**config.mk**
```make
export PLATFORM = asap7
export DESIGN_NAME = maxpool2x2
export DESIGN_NICKNAME = d
export VERILOG_FILES = /design/src/rtl/maxpool2x2_pkg.sv /design/src/rtl/maxpool2x2_line_buf.sv /design/src/rtl/maxpool2x2.sv
export SDC_FILE = /design/constraint.sdc
export NUM_CORES = 2
export LEC_CHECK = 0
export ABC_AREA = 1
export BUFFER_PORTS_ARGS = -buffer_cell BUFx2_ASAP7_75t_R
export CAP_MARGIN = 20
export CELL_PAD_IN_SITES_DETAIL_PLACEMENT = 1
export CELL_PAD_IN_SITES_GLOBAL_PLACEMENT = 1
export CORE_AREA = 1 1 71.4 71.6
export CORNER = TC
export CTS_BUF_LIST = BUFx2_ASAP7_75t_R BUFx4_ASAP7_75t_R BUFx8_ASAP7_75t_R
export DETAILED_ROUTE_END_ITERATION = 8
export DIE_AREA = 0 0 72.4 72.6
export PLACE_DENSITY_LB_ADDON = 0.1
export SYNTH_ARGS = -nofsm -noshare
export SYNTH_HDL_FRONTEND = slang
export SYNTH_SLANG_ARGS = --single-unit
```
**constraint.sdc**
```tcl
# times in ps, capacitances in fF
create_clock -name clk -period 543 [get_ports clk]
set_input_delay 108.6 -clock clk [delete_from_list [all_inputs] [get_ports clk]]
set_output_delay 108.6 -clock clk [all_outputs]
set_load 3 [all_outputs]
```
**src/rtl/maxpool2x2_pkg.sv**
```systemverilog
// maxpool2x2_pkg: shared datapath widths, frame-size defaults, the per-channel
// pixel type and the signed max helper used by the pooling stage.
// Ports: none (package).
package maxpool2x2_pkg;

  // Per-channel datapath width; matches the ReLU stage output.
  localparam int WD            = 16;
  localparam int INPUT_NUM_DEF = 6;
  localparam int IMG_W_DEF     = 28;
  localparam int IMG_H_DEF     = 28;

  // One channel of a pixel, signed two's complement.
  typedef logic signed [WD-1:0] chan_t;

  // Signed per-channel maximum. On a tie either operand is the same value.
  function automatic chan_t smax(input chan_t a, input chan_t b);
    return (a > b) ? a : b;
  endfunction

endpackage

```
**src/rtl/maxpool2x2_line_buf.sv**
```systemverilog
// pool_line_buf: register-array line buffer holding one entry per 2-wide
// column pair of the even row. One synchronous write port, one async read port.
// Ports: clk, we_i/waddr_i/wdata_i (write), raddr_i -> rdata_o (combinational).
module pool_line_buf #(
  parameter int DEPTH = 14,
  parameter int DW    = 96,
  parameter int AW    = (DEPTH > 1) ? $clog2(DEPTH) : 1
) (
  input  logic          clk,
  input  logic          we_i,
  input  logic [AW-1:0] waddr_i,
  input  logic [DW-1:0] wdata_i,
  input  logic [AW-1:0] raddr_i,
  output logic [DW-1:0] rdata_o
);

  // Contents are don't-care after reset, so the array carries no reset.
  logic [DW-1:0] mem_q [DEPTH];

  always_ff @(posedge clk) begin
    if (we_i) begin
      mem_q[waddr_i] <= wdata_i;
    end
  end

  // Asynchronous read keeps the pooled result on a single registered stage.
  assign rdata_o = mem_q[raddr_i];

endmodule

```
**src/rtl/maxpool2x2.sv**
```systemverilog
// maxpool2x2: streaming 2x2 / stride-2 signed max pooling over INPUT_NUM packed
// channels, raster-order input, one pooled pixel per window, 1-cycle latency.
// Ports: clk, rst (sync, active-high), clr_i (frame restart), valid_i/data_i in;
//        valid_o/data_o pooled pixel out, done_o on the frame's last output.
module maxpool2x2
  import maxpool2x2_pkg::*;
#(
  parameter int INPUT_NUM = INPUT_NUM_DEF,
  parameter int IMG_W     = IMG_W_DEF,
  parameter int IMG_H     = IMG_H_DEF
) (
  input  logic                  clk,
  input  logic                  rst,
  input  logic                  clr_i,
  input  logic                  valid_i,
  input  logic [WD*INPUT_NUM-1:0] data_i,
  output logic                  valid_o,
  output logic [WD*INPUT_NUM-1:0] data_o,
  output logic                  done_o
);

  localparam int DW       = WD * INPUT_NUM;
  localparam int CW       = $clog2(IMG_W);
  localparam int RW       = $clog2(IMG_H);
  localparam int LB_DEPTH = IMG_W / 2;
  localparam int AW       = (LB_DEPTH > 1) ? $clog2(LB_DEPTH) : 1;

  logic [CW-1:0] col_q, col_d, col_eff;
  logic [RW-1:0] row_q, row_d, row_eff;
  logic [DW-1:0] h_q, h_d;
  logic [DW-1:0] data_o_q, data_o_d;
  logic          valid_o_q, valid_o_d;
  logic          done_o_q, done_o_d;

  logic [DW-1:0] hmax;
  logic [DW-1:0] pooled;
  logic [DW-1:0] lb_rdata;
  logic          lb_we;
  logic [AW-1:0] lb_addr;
  logic          last_col;
  logic          last_row;

  // A frame restart makes the current cycle behave as pixel (0,0): any pixel
  // presented with clr_i lands in h and nothing is written or emitted.
  assign col_eff  = clr_i ? '0 : col_q;
  assign row_eff  = clr_i ? '0 : row_q;
  assign last_col = (col_eff == CW'(IMG_W - 1));
  assign last_row = (row_eff == RW'(IMG_H - 1));

  // Even row, odd column stores the horizontal max; odd row reads it back.
  // Both ports share the column-pair address and never collide in one cycle.
  assign lb_we   = valid_i & col_eff[0] & ~row_eff[0];
  assign lb_addr = AW'(col_eff >> 1);

  pool_line_buf #(
    .DEPTH (LB_DEPTH),
    .DW    (DW),
    .AW    (AW)
  ) u_line_buf (
    .clk     (clk),
    .we_i    (lb_we),
    .waddr_i (lb_addr),
    .wdata_i (hmax),
    .raddr_i (lb_addr),
    .rdata_o (lb_rdata)
  );

  for (genvar i = 0; i < INPUT_NUM; i++) begin : g_ch
    localparam int HI = WD * (INPUT_NUM - i) - 1;
    assign hmax[HI -: WD]   = smax(h_q[HI -: WD], data_i[HI -: WD]);
    assign pooled[HI -: WD] = smax(lb_rdata[HI -: WD], hmax[HI -: WD]);
  end

  always_comb begin
    col_d     = col_eff;
    row_d     = row_eff;
    h_d       = h_q;
    data_o_d  = data_o_q;
    valid_o_d = 1'b0;
    done_o_d  = 1'b0;
    if (valid_i) begin
      if (!col_eff[0]) begin
        h_d = data_i;
      end else if (row_eff[0]) begin
        valid_o_d = 1'b1;
        data_o_d  = pooled;
        done_o_d  = last_col & last_row;
      end
      // Raster advance; the frame wraps straight into the next one.
      if (last_col) begin
        col_d = '0;
        row_d = last_row ? '0 : row_eff + RW'(1);
      end else begin
        col_d = col_eff + CW'(1);
      end
    end
  end

  always_ff @(posedge clk) begin
    if (rst) begin
      col_q     <= '0;
      row_q     <= '0;
      h_q       <= '0;
      data_o_q  <= '0;
      valid_o_q <= 1'b0;
      done_o_q  <= 1'b0;
    end else begin
      col_q     <= col_d;
      row_q     <= row_d;
      h_q       <= h_d;
      data_o_q  <= data_o_d;
      valid_o_q <= valid_o_d;
      done_o_q  <= done_o_d;
    end
  end

  assign valid_o = valid_o_q;
  assign data_o  = data_o_q;
  assign done_o  = done_o_q;

endmodule

```
==> impl_metrics.csv <==
group,metric,value,unit
final_layout,antenna_cells,0,
final_layout,nets,11100,
flow_run,drv_cap,0,
routing,wl,40800,µm
power,p_sw,2.94,mW
clocking,clock_path_buffers,4,
place,dpl-instance-area,1340,µm²
clocking,cts_tree,"done",
power,p_leak,1430,nW
worst_hold_path,hold_class,"input port to register",
logic_synthesis,seq_area_frac_synth,36.6,%
setup_path,rr_startpoint,"col_q[1]",
power,vdd_ir_drop_max,0.00222,V
setup_path,crit_type,"register to register",
global_route,overflow,0,
clocking,cts_buffers,209,
final_layout,drive_above_1_share,23.0,%
setup_path,worstPathCellList,"NOR2x2, BUFx12f, BUFx6f, BUFx6f, BUFx6f, AND2x2, OA21x2, AO21x1, NAND3x1, OAI21x1, NAND2x1, NOR2x1, INVx1, NOR2x1, NAND2x1, OAI21x1, BUFx3, NOR3x1, OAI21x1, AOI21x1",
final_layout,nFillCells,25900,
outcome,status,"complete, but fails checks",
final_layout,stdcell_area,1420,µm²
global_route,grt_pass1_wl,57100,µm
timing,grt_setup_unrepaired,"yes",
power,power.share.sequential,39.0,%
die,die_x,72.4,µm
outcome,violations,"setup timing",
logic_synthesis,syn_inst,10100,
timing,hold_viol,0,
die,rows,261,
timing,setup_viol,90,
routing,via_per_inst,7.66,
die,start_util,24.9,%
routing,m3_length,18700,µm
power,swShare,31.7,%
die,die_h,72.6,µm
power,clkPwrFrac,33.4,%
timing,max_slew.worst_pin.slew,237,ps
timing,post-route-period-util,105,%
logic_synthesis,yosysTopAreaCellShare,36.6,%
routing,wire_per_inst,3.41,µm
clocking,cts_max_level,4,
routing,drtPass1Iterations,4,
logic_synthesis,ys_types,34,
power,power,9.30,mW
timing,slew_viol_final,0,
routing,drc_errors,0,
place,hpwl,28800,µm
logic_synthesis,ys_warn_count,1,
routing,dr_total_vias,91600,
setup_path,path_max_fanout,19,
global_route,grtUsageTotal,8.95,%
routing,routed-wl-m4,2070,µm
timing,period_needed,572,ps
routing,drt-initial-drc-count,1379,
timing,skew,10.4,ps
global_route,grt_pass1_vias,84400,
timing,slew_headroom,26.0,%
clocking,insertion_delay,135,ps
power,p_int,6.36,mW
timing,hold_ws,32.3,ps
clocking,cts-root-buf,"BUFx8",
setup_path,cp.required,650,ps
setup_path,crit_arrival,679,ps
final_layout,syn2layout_area_growth,14.9,%
clocking,clock_sinks,1548,
setup_path,critPathLaunchType,"register",
power,powerDensity,6570,nW/µm²
die,io-pin-count,198,
place,io_buffers,197,
logic_synthesis,syn-cell-area,1230,µm²
logic_synthesis,synth_ff_type,"DFFHQNx1",
timing,fmax,1750,MHz
setup_path,cp_slowest_stage_delay,74,ps
logic_synthesis,synthTopCellsByArea,"DFFHQNx1 37%, AO21x1 14%, NOR2x1 14%",
die,core-area,4960,µm²
setup_path,startpoint,"col_q[1]",
timing,fin_ws,-28.7,ps
logic_synthesis,synth.net_count,10200,
logic_synthesis,synthArstFlopShare,0,%
routing,drtAntennaViolNets,0,
logic_synthesis,yosys.area.top_type,"DFFHQNx1",
clocking,cts.reportedPaths.clkPinSlew,15,ps
routing,wl_m2,19400,µm
logic_synthesis,avgSynthCellArea,0.122,µm²
global_route,grt_start_max_net_pins,75,
worst_hold_path,min-delay-start,"data_i[58]",
die,die_area,5260,µm²
setup_path,cp-end-kind,"register",
place,globalplace.congestion,0.565,
setup_path,cp_slowest_cell,"DFFHQNx3",
power,pwr-share-comb,27.6,%
logic_synthesis,synth_seq_cells,1548,
final timing paths:
| kind | to | slack [ps] | cells past startpoint |
|---|---|---|---|
| max reg2reg | data_o[68] | -29 | 20 |
| min | h_q[58] | 32 | 3 |
| min reg2reg | data_o[64] | 70 | 3 |
| max | data_o[68] | -29 | 20 |
logic make-up after synthesis:
logic type,share of synthesized area [%]
buffers and inverters,7.62
and+or+nand+nor,23.1
xor gates and xnor gates,1.43
adders and majority gates,0.117
AOI/OAI and AO/OA,31.1
DFF,36.6
area by class of cell:
| type | instances | area [µm²] | share of cell area [%] |
|---|---|---|---|
| tap | 785 | 22.9 | 1.62 |
| clock buffer | 331 | 50.5 | 3.56 |
| clock inverter | 34 | 3.19 | 0.226 |
| inverter | 626 | 28.1 | 1.98 |
| timing repair buffer | 1607 | 168 | 11.9 |
| multi-input combinational | 7017 | 691 | 48.8 |
| sequential | 1548 | 451 | 31.9 |
| timing repair inverter | 2 | 0.160 | 0.0113 |
worst max-delay path: cells and delay by family (launching register included):
kind	cells	cell delay, ps
flip-flops	1	74
AND/OR/NAND/NOR	8	174
AO/OA/AOI/OAI	6	123
buffers and inverters	6	149
power groups by stage:
stage	Clock, mW	Combinational (mW)	Sequential (mW)
final	3.11	2.57	3.63
after global placement	0	2.51	3.73
after global routing	3.31	2.71	3.63
after CTS	3.18	2.57	3.63
after detailed placement	0	2.52	3.73
after floorplan	0	1.81	3.71
Yosys cell counts, types with 2 or more instances:
master    count
MAJx2        11
NOR3x1       96
NAND2x2       6
BUFx12        2
BUFx2       782
NAND2x1     830
AO22x1       10
AO21x1     1989
BUFx5         3
AND2x2      146
OR3x1        11
OA21x2      119
NAND3x1      45
BUFx6f       16
XNOR2x2      36
AO32x1       40
DFFHQNx1   1548
OA211x2     103
OAI22x1      19
AOI22x1     101
INVx2        10
AND4x1        2
AND3x1       32
BUFx4f       12
INVx1       615
BUFx3        53
XOR2x2       74
NOR2x2        4
NOR2x1     1953
AOI21x1     789
OAI21x1     600
routing by layer:
metal | GRT usage [%] | vias to the layer above | share of wire, %
M1 | - | 35000 | -
M2 | 23.3 | 53400 | 48
M3 | 17.4 | 2641 | 46
M4 | 1.75 | 452 | 5.1
M5 | 0.970 | 0 | 1.5
M6 | 0 | 0 | 0
M7 | 0 | - | 0
state kept, by name, indices dropped and copies added (netlist names):
name / cells
col_q: 5
data_o: 96
done_o: 1
h_q: 96
row_q: 5
u_line_buf.mem_q: 1344
valid_o: 1
placed cells by master, fill, tap and decap left out, types with 9 or more instances in the layout:
| master | instances |
|---|---|
| BUFx6f | 303 |
| AOI22x1 | 101 |
| OAI21x1 | 600 |
| AO32x1 | 40 |
| OA211x2 | 103 |
| NAND2x1 | 822 |
| AOI21x1 | 789 |
| NAND2x2 | 14 |
| XOR2x2 | 74 |
| OAI22x1 | 19 |
| INVx1 | 601 |
| XNOR2x2 | 36 |
| INVx3 | 9 |
| OR3x1 | 11 |
| INVx2 | 36 |
| AO21x1 | 1989 |
| NOR3x1 | 95 |
| OA21x2 | 119 |
| BUFx3 | 998 |
| AND3x2 | 10 |
| NOR2x1 | 1911 |
| AND2x2 | 145 |
| AO22x1 | 10 |
| BUFx8 | 258 |
| DFFHQNx1 | 1547 |
| NAND3x1 | 40 |
| BUFx10 | 20 |
| BUFx24 | 10 |
| BUFx12f | 35 |
| BUFx2 | 298 |
| AND3x1 | 21 |
| MAJx2 | 11 |
| NOR2x2 | 46 |
timing repair:
| action | CTS | global route |
|---|---|---|
| setup buffers | 24 | 43 |
| hold buffers | 29 | 0 |
| endpoints found under the setup margin | 90 | 90 |
| pin swaps | 21 | 50 |
| cloned | 9 | 11 |
| gates resized for setup | 77 | 60 |
| hold endpoints to repair | 33 | 0 |
through the flow:
step / setup WS [ps] / util, % / cells / setup TNS, ps
2_1_floorplan: -43.7 / - / 10100 / -2224
3_3_place_gp: -87.7 / 27.1 / 11500 / -7180
3_5_place_dp: -88.9 / 27.1 / 11500 / -7298
4_1_cts: -12.3 / 28.4 / 11900 / -190
5_1_grt: -47.7 / 28.5 / 12000 / -3450
6_report: -28.7 / 28.5 / 12000 / -1437
Note: power is estimated with default switching activity, not from simulation.
